### src/rtl/seg7_scan_scroller.sv
// Multiplexed seven-segment driver with a small character buffer, static or
// scrolling display, per-digit decimal points and a frame-rate blink.
module seg7_scan_scroller #(
  parameter int NDIGITS    = 4,
  parameter int DEPTH      = 8,
  parameter int SCAN_DIV   = 4,
  parameter int SCROLL_DIV = 2
) (
  input  logic                     clk_2,
  input  logic                     reset,
  input  logic                     clear,
  input  logic                     wr_valid,
  output logic                     wr_ready,
  input  logic [5:0]               wr_code,
  input  logic                     mode,
  input  logic                     blink,
  input  logic [NDIGITS-1:0]       dp_mask,
  output logic [7:0]               SEG,
  output logic [NDIGITS-1:0]       AN,
  output logic [$clog2(DEPTH):0]   len
);

  localparam int LW = $clog2(DEPTH) + 1;
  localparam int AW = (DEPTH > 1) ? $clog2(DEPTH) : 1;
  localparam int SW = $clog2(SCAN_DIV);
  localparam int DW = (NDIGITS > 1) ? $clog2(NDIGITS) : 1;
  localparam int FW = (SCROLL_DIV > 1) ? $clog2(SCROLL_DIV) : 1;

  typedef enum logic [1:0] {
    ST_EMPTY  = 2'd0,
    ST_STATIC = 2'd1,
    ST_SCROLL = 2'd2
  } state_e;

  function automatic logic [6:0] decode(input logic [5:0] code);
    logic [6:0] segs;
    case (code)
      6'd0:  segs = 7'h3f;
      6'd1:  segs = 7'h06;
      6'd2:  segs = 7'h5b;
      6'd3:  segs = 7'h4f;
      6'd4:  segs = 7'h66;
      6'd5:  segs = 7'h6d;
      6'd6:  segs = 7'h7d;
      6'd7:  segs = 7'h07;
      6'd8:  segs = 7'h7f;
      6'd9:  segs = 7'h6f;
      6'd10: segs = 7'h77;
      6'd11: segs = 7'h7c;
      6'd12: segs = 7'h39;
      6'd13: segs = 7'h5e;
      6'd14: segs = 7'h79;
      6'd15: segs = 7'h71;
      6'd16: segs = 7'h77;
      6'd17: segs = 7'h7c;
      6'd18: segs = 7'h39;
      6'd19: segs = 7'h58;
      6'd20: segs = 7'h5e;
      6'd21: segs = 7'h79;
      6'd22: segs = 7'h71;
      6'd23: segs = 7'h6f;
      6'd24: segs = 7'h76;
      6'd25: segs = 7'h74;
      6'd26: segs = 7'h10;
      6'd27: segs = 7'h06;
      6'd28: segs = 7'h1e;
      6'd29: segs = 7'h38;
      6'd30: segs = 7'h54;
      6'd31: segs = 7'h3f;
      6'd32: segs = 7'h5c;
      6'd33: segs = 7'h73;
      6'd34: segs = 7'h67;
      6'd35: segs = 7'h50;
      6'd36: segs = 7'h6d;
      6'd37: segs = 7'h78;
      6'd38: segs = 7'h3e;
      6'd39: segs = 7'h1c;
      6'd40: segs = 7'h6e;
      6'd41: segs = 7'h63;
      default: segs = 7'h00;
    endcase
    return segs;
  endfunction

  logic [5:0]         char_q [DEPTH];
  logic [LW-1:0]      len_q, len_d;
  logic [LW-1:0]      offset_q, offset_d;
  logic [SW-1:0]      scan_q, scan_d;
  logic [DW-1:0]      digit_q, digit_d;
  logic [FW-1:0]      frame_q, frame_d;
  logic               blink_ph_q, blink_ph_d;
  state_e             state_q, state_d;
  logic [7:0]         seg_q, seg_d;
  logic [NDIGITS-1:0] an_q, an_d;

  logic          wr_fire;
  logic          scan_wrap, digit_wrap, frame_wrap, frame_end, tick;
  logic [LW-1:0] pos;
  logic          blank;

  assign wr_ready = (len_q < LW'(DEPTH));
  assign wr_fire  = wr_valid && wr_ready && !clear && !reset;

  assign scan_wrap  = (scan_q == SW'(SCAN_DIV - 1));
  assign digit_wrap = (digit_q == DW'(NDIGITS - 1));
  assign frame_wrap = (frame_q == FW'(SCROLL_DIV - 1));
  assign frame_end  = scan_wrap && digit_wrap;
  assign tick       = frame_end && frame_wrap;

  // NOTE: always_comb blocks assign every output a default first so no latch is inferred.
  always_comb begin
    scan_d     = scan_wrap ? '0 : scan_q + 1'b1;
    digit_d    = digit_q;
    frame_d    = frame_q;
    blink_ph_d = blink_ph_q ^ tick;
    if (scan_wrap) begin
      digit_d = digit_wrap ? '0 : digit_q + 1'b1;
    end
    if (frame_end) begin
      frame_d = frame_wrap ? '0 : frame_q + 1'b1;
    end
  end

  always_comb begin
    len_d    = len_q;
    state_d  = state_q;
    offset_d = offset_q;

    if (clear) begin
      len_d = '0;
    end else if (wr_fire) begin
      len_d = len_q + 1'b1;
    end

    // State follows the registered length and the live mode input.
    if (clear || len_q == '0) begin
      state_d = ST_EMPTY;
    end else if (mode) begin
      state_d = ST_SCROLL;
    end else begin
      state_d = ST_STATIC;
    end

    if (clear || state_q != ST_SCROLL || state_d != ST_SCROLL) begin
      offset_d = '0;
    end else if (tick) begin
      offset_d = (offset_q == len_q - 1'b1) ? '0 : offset_q + 1'b1;
    end
  end

  // Window position is a plain sum; anything past the stored text is blank.
  assign pos   = offset_q + LW'(digit_q);
  assign blank = (state_q == ST_EMPTY) || (pos >= len_q);

  always_comb begin
    seg_d = {dp_mask[digit_q], blank ? 7'h00 : decode(char_q[pos[AW-1:0]])};
    an_d  = NDIGITS'(1) << digit_q;
    if (state_q == ST_EMPTY) begin
      seg_d = 8'h00;
    end
    if (blink && blink_ph_q) begin
      seg_d = 8'h00;
    end
  end

  // NOTE: always_ff blocks use non-blocking assignments only, so every register samples pre-edge values.
  always_ff @(posedge clk_2) begin
    if (reset) begin
      len_q      <= '0;
      offset_q   <= '0;
      scan_q     <= '0;
      digit_q    <= '0;
      frame_q    <= '0;
      blink_ph_q <= 1'b0;
      state_q    <= ST_EMPTY;
      seg_q      <= 8'h00;
      an_q       <= '0;
    end else begin
      len_q      <= len_d;
      offset_q   <= offset_d;
      scan_q     <= scan_d;
      digit_q    <= digit_d;
      frame_q    <= frame_d;
      blink_ph_q <= blink_ph_d;
      state_q    <= state_d;
      seg_q      <= seg_d;
      an_q       <= an_d;
    end
  end

  // NOTE: the character array has no reset; len alone decides which entries are meaningful.
  always_ff @(posedge clk_2) begin
    if (wr_fire) begin
      char_q[len_q[AW-1:0]] <= wr_code;
    end
  end

  assign SEG = seg_q;
  assign AN  = an_q;
  assign len = len_q;

endmodule
### config.mk
export PLATFORM = asap7
export DESIGN_NAME = seg7_scan_scroller
export DESIGN_NICKNAME = d
export VERILOG_FILES = /design/src/rtl/seg7_scan_scroller.sv
export SDC_FILE = /design/constraint.sdc
export NUM_CORES = 1
export LEC_CHECK = 0
export BUFFER_PORTS_ARGS = -buffer_cell BUFx2_ASAP7_75t_R
export CAP_MARGIN = 20
export CORE_ASPECT_RATIO = 0.8
export CORE_MARGIN = 1
export CORE_UTILIZATION = 45
export CORNER = BC
export DETAILED_ROUTE_END_ITERATION = 16
export PLACE_DENSITY = 0.7
export SLEW_MARGIN = 5
export SYNTH_ARGS = -nofsm -noshare
export SYNTH_HDL_FRONTEND = slang
export SYNTH_SLANG_ARGS = --single-unit
### constraint.sdc
# times in ps, capacitances in fF
create_clock -name clk_2 -period 730 [get_ports clk_2]
set_input_delay 36.5 -clock clk_2 [delete_from_list [all_inputs] [get_ports clk_2]]
set_output_delay 36.5 -clock clk_2 [all_outputs]
set_load 2 [all_outputs]
# After elaboration in Yosys (flattened, before gate mapping)
# Memories as Yosys holds them, arrays and structs flattened. A register that Yosys moved wholly into a read port is not among the register bits.
# Cells that the tools add are included.
[classes] add_sub_neg=7 n_reduce_logical=19 bitwise=1 n_div=0 n_mux=9 n_eq_ne=5 multipliers=0 order_cmp=3 n_shift=1
[ops] op="$add A4 B1 Y4 const B" count=2
[ops] op="$logic_and A1 B1 Y1" count=6
[ops] op="$mux W2" count=3
[ops] op="$reduce_or A2 Y1" count=3
[ops] op="$add A2 B1 Y2 const B" count=2
[ops] op="$add A4 B2 Y4" count=1
[ops] op="$eq A2 B2 Y1 const B" count=2
[ops] op="$eq A4 B4 Y1" count=1
[ops] op="$ge A4 B4 Y1" count=1
[ops] op="$logic_not A4 Y1" count=1
[ops] op="$logic_or A1 B1 Y1" count=4
[ops] op="$lt A4 B4 Y1 const B" count=1
[ops] op="$mux W1" count=4
[ops] op="$mux W4" count=1
[ops] op="$ne A2 B2 Y1 const B" count=2
[ops] op="$reduce_or A4 Y1" count=1
[ops] op="$shl A1 B2 Y4 const A" count=1
[ops] op="$sub A4 B1 Y4 const B" count=1
[ops] op="$lt A2 B3 Y1 const B" count=1
[ops] op="$reduce_or A3 Y1" count=1
[ops] op="$bmux W1 S2" count=1
[ops] op="$logic_not A1 Y1" count=2
[ops] op="$logic_not A2 Y1" count=1
[ops] op="$add A1 B1 Y1 const B" count=1
[ops] op="$xor A1 B1 Y1" count=1
[word_totals] reg_bits=21 out_inout_bits=17 rom_bits=448 word_cells=56 ramBits=48 latch_bits=0 n_memories=2
[memory_table] memory="(no name shown)" depth=64 word_bits=7 rd=1 rd_ports_with_merged_regs=1 write_ports=0 line="37" rtl="case (code)"
[memory_table] memory="char_q" depth=8 word_bits=6 rd=1 rd_ports_with_merged_regs=0 write_ports=1 line="85" rtl="logic [5:0] char_q [DEPTH];"

# Depth between registers and ports, before layout
[depth] word_depth=6 ltp_mapped=12

# Worst setup path after synthesis
# Ideal clock, no wire load.
[synth_path] path_kind="register to register" startpoint="register digit_q[0]" endpoint="register seg_q[2] (netlist: SEG[2])" synth_period_minus_slack_ps=370.9 path_stages_with_launch=12 arrival_ps=355.5 setup_time_ps=15.4 slack_ps=359.1 required_ps=714.6 cell_sequence="DFFHQNx1 -> BUFx6f -> OR2x2 -> FAx1 -> NOR2x1 -> AO33x2 -> AO221x1 -> BUFx3 -> OR2x2 -> AO32x1 -> NAND2x1 -> AND4x2"
[synth_between] elab_chain_cells=4 elab_cells_between_ends=5
[synth_lines] element="start, declared" line="89" rtl="logic [DW-1:0] digit_q, digit_d;"
[synth_lines] element="start signal, assigned" line="182" rtl="digit_q <= digit_d;"
[synth_lines] element="$add A4 B2 Y4 (*)" line="152" rtl="assign pos = offset_q + LW'(digit_q);"
[synth_lines] element="$ge A4 B4 Y1" line="153" rtl="assign blank = (state_q == ST_EMPTY) || (pos >= len_q);"
[synth_lines] element="$logic_or A1 B1 Y1" line="153"
[synth_lines] element="$reduce_or A4 Y1 (no line)"
[synth_lines] element="end, declared" line="93" rtl="logic [7:0] seg_q, seg_d;"
# Mark *: on every way between the ends. The rest lies on a longest branch, timed or not.
# A chain may end at the register's enable or synchronous reset.

# Worst setup path after layout
[layout_path] startpoint="register digit_q[0]" endpoint="register seg_q[0] (netlist: SEG[0])"
# Same word-level chain as after synthesis.

==> impl_metrics.sql <==
INSERT INTO impl_metrics (metric_group, metric, value, unit) VALUES
('sta', 'worst_clock_skew', '2.71', 'ps'),
('clock_tree', 'ctsLongestPathBuffers', '2', ''),
('clock_tree', 'total_cts_buffers', '9', ''),
('floorplanning', 'die_h', '12.3', 'um'),
('yosys', 'ys.flop_type', 'DFFHQNx1_ASAP7_75t_R', ''),
('final_layout', 'layout.cells.most_common', 'NAND2x1_ASAP7_75t_R', ''),
('floorplanning', 'die-area', '183', 'sq um'),
('yosys', 'ys_warn_count', '1', ''),
('global_routing', 'congestion_overflow_gr', '0', ''),
('clock_tree', 'tritoncts', 'done', ''),
('clock_tree', 'post-cts-setup-buffer-count', '0', ''),
('detailed_routing', 'vias_per_cell', '7.29', ''),
('yosys', 'yosys_register_bits', '76', ''),
('final_layout', 'final_cell_area', '64.3', 'sq um'),
('placed_design', 'globalplace.congestion', '0.598', ''),
('yosys', 'synth_comb_area_leader', 'simple AND/OR/NAND/NOR gates', ''),
('yosys', 'syn_inst', '460', ''),
('setup_path', 'critPathKind', 'reg -> reg', ''),
('yosys', 'synthAdderAreaFrac', '0.0144', ''),
('yosys', 'synth.net_count', '477', ''),
('floorplanning', 'core_area', '128', 'sq um'),
('floorplanning', 'num_io_pins', '33', ''),
('global_routing', 'grt.total_usage', '0.0713', ''),
('final_layout', 'n_fill_cell', '663', ''),
('global_routing', 'first_global_vias', '3742', ''),
('clock_tree', 'postCtsResizedCells', '0', ''),
('clock_tree', 'clock_input_transition_at_the_sequential_cells_of_the_worst_setup_and_hold_paths', '18', 'ps'),
('yosys', 'synth_simple_gate_area_frac', '0.263', ''),
('sta', 'slew-limit-headroom', '0.454', ''),
('clock_tree', 'number_of_h_tree_levels', '3', ''),
('power', 'fin_total_pwr', '0.000402', 'W'),
('yosys', 'synth-xor-area-share', '0.0377', ''),
('sta', 'achievable-frequency', '2220', 'MHz'),
('power', 'static-leakage-power', '43.3', 'nW'),
('detailed_routing', 'vias', '4040', ''),
('yosys', 'synth.yosys.seq_area_share', '0.370', ''),
('yosys', 'synth_area', '59.9', 'sq um'),
('sta', 'fin_setup_tns', '0', 'ps'),
('sta', 'final_hold_viol_count', '0', ''),
('clock_tree', 'clkSinkCount', '76', ''),
('final_layout', 'final_cell_count_no_fill', '554', ''),
('global_routing', 'grt_start_max_net_pins', '26', ''),
('sta', 'worst-slew-pin-transition', '175', 'ps'),
('placed_design', 'place_hpwl', '733', 'um'),
('final_layout', 'drive_above_1_share', '0.379', ''),
('worst_hold_path', 'hold_path.class', 'in -> reg', ''),
('final_layout', 'diodes', '0', ''),
('sta', 'layout_worst_path_cycle_share', '0.618', ''),
('sta', 'grt_setup_unrepaired', 'no', ''),
('detailed_routing', 'detail_route.wirelength', '1030', 'um'),
('placed_design', 'placed_cells_incl_taps', '537', ''),
('yosys', 'synth_compound_gate_area_share', '0.248', ''),
('job', 'cap_violations', '0', ''),
('detailed_routing', 'routed_wire_length_per_instance', '1.85', 'um'),
('setup_path', 'cp_data_arrival_time', '499', 'ps'),
('floorplanning', 'rows', '37', ''),
('floorplanning', 'initial_core_util', '0.466', ''),
('final_layout', 'fin_nets', '492', ''),
('detailed_routing', 'first_iter_violations', '115', ''),
('outcome', 'outcome', 'finished, final reports clean', ''),
('global_routing', 'wire_length_of_the_first_global_routing_pass', '1730', 'um'),
('setup_path', 'setup.worst_path.end_class', 'flop', ''),
('detailed_routing', 'm2_length', '460', 'um'),
('placed_design', 'port_buffers', '32', ''),
('yosys', 'synth_cell_type_count', '35', ''),
('yosys', 'synthArstFlopShare', '0', ''),
('final_layout', 'layout.cells.most_common_list', 'NAND2x1_ASAP7_75t_R, DFFHQNx1_ASAP7_75t_R, OA21x2_ASAP7_75t_R', ''),
('clock_tree', 'root_buffer', 'BUFx4_ASAP7_75t_R', ''),
('setup_path', 'crit_fanout', '22', ''),
('detailed_routing', 'drt_pass1_iterations', '4', ''),
('sta', 'slew_violations', '0', '');
[power by group]
group | switching [W] | internal [W] | leakage, nW
Clock | 0.0000568 | 0.0000908 | 2.23
Sequential | 0.00000459 | 0.000164 | 10.7
Combinational | 0.0000439 | 0.0000416 | 30.4
[per-stage QoR]
step | setup slack (ps) | util | hold WS [ps]
3_5_place_dp | 284 | 0.480 | 44.7
6_report | 279 | 0.500 | 2.39
5_1_grt | 267 | 0.500 | 0.381
3_3_place_gp | 289 | 0.480 | 44.5
4_1_cts | 285 | 0.500 | 1.62
2_1_floorplan | 359 | - | 31.8
[metal layers]
layer  global-route usage  part of all wire  vias up
M1                      -                 -     1607
M2                  0.175              0.45     2183
M3                  0.130              0.44      219
M4                 0.0254             0.084       31
M5                 0.0188             0.025        0
M6                      0                 0        0
M7                      0                 0        -
[worst paths after layout]
kind | from | end | slack [ps] | cells past startpoint
worst max-delay path | digit_q[0] | SEG[0] | 279 | 9
worst min-delay path | mode | state_q[1] | 2 | 2
worst min register to register | frame_q | frame_q | 45 | 2
worst max register to register | digit_q[0] | SEG[0] | 279 | 9
[cell usage after synthesis (8+ instances only)]
library cell | number | area, sq um
AND2x2_ASAP7_75t_R | 34 | 2.97
AND3x1_ASAP7_75t_R | 11 | 0.962
AO21x1_ASAP7_75t_R | 17 | 1.49
AO32x1_ASAP7_75t_R | 8 | 0.933
AOI21x1_ASAP7_75t_R | 11 | 1.28
BUFx2_ASAP7_75t_R | 17 | 1.24
DFFHQNx1_ASAP7_75t_R | 76 | 22.2
INVx1_ASAP7_75t_R | 29 | 1.27
NAND2x1_ASAP7_75t_R | 88 | 7.70
NOR2x1_ASAP7_75t_R | 8 | 0.700
OA21x2_ASAP7_75t_R | 57 | 5.82
OR3x1_ASAP7_75t_R | 18 | 1.57
[what timing repair did]
| action | CTS | global route |
|---|---|---|
| setup endpoints to repair | 0 | 0 |
| endpoints found under the hold margin | 1 | 0 |
| hold buffers | 1 | 0 |
[cell type report]
class,count,area (sq um),share of cell area
Sequential cell,76,22.2,0.345
Inverter,29,1.27,0.0197
Multi-Input combinational cell,326,33.7,0.525
Timing Repair Buffer,33,2.41,0.0374
Tap cell,74,2.16,0.0336
Clock buffer,16,2.52,0.0393
[flip-flops by register name, summed over array words and instances (netlist names)]
| name | flops |
|---|---|
| digit_q | 2 |
| frame_q | 1 |
| len | 4 |
| char_q | 48 |
| offset_q | 4 |
| scan_q | 2 |
| AN | 4 |
| SEG | 8 |
| state_q | 2 |
| blink_ph_q | 1 |
[cells by family (layout without fill, tap and decap cells)]
logic type,after synthesis,count (layout)
DFF,76,76
AOI/OAI and AO/OA,129,129
buffers and inverters,58,78
and+or+nand+nor,177,177
xor gates and xnor gates,14,14
adders and majority gates,6,6
[critical path, stage by stage, from the launching register on]
cell and delay (ps):
DFFHQNx1_ASAP7_75t_R 66, OR2x2_ASAP7_75t_R 27, FAx1_ASAP7_75t_R 89, NOR2x1_ASAP7_75t_R 40, AO33x2_ASAP7_75t_R 44, AO221x1_ASAP7_75t_R 68
OA211x2_ASAP7_75t_R 55, AO21x1_ASAP7_75t_R 16, AO221x1_ASAP7_75t_R 22, AO21x1_ASAP7_75t_R 15
Note: power is estimated with default switching activity, not from simulation.
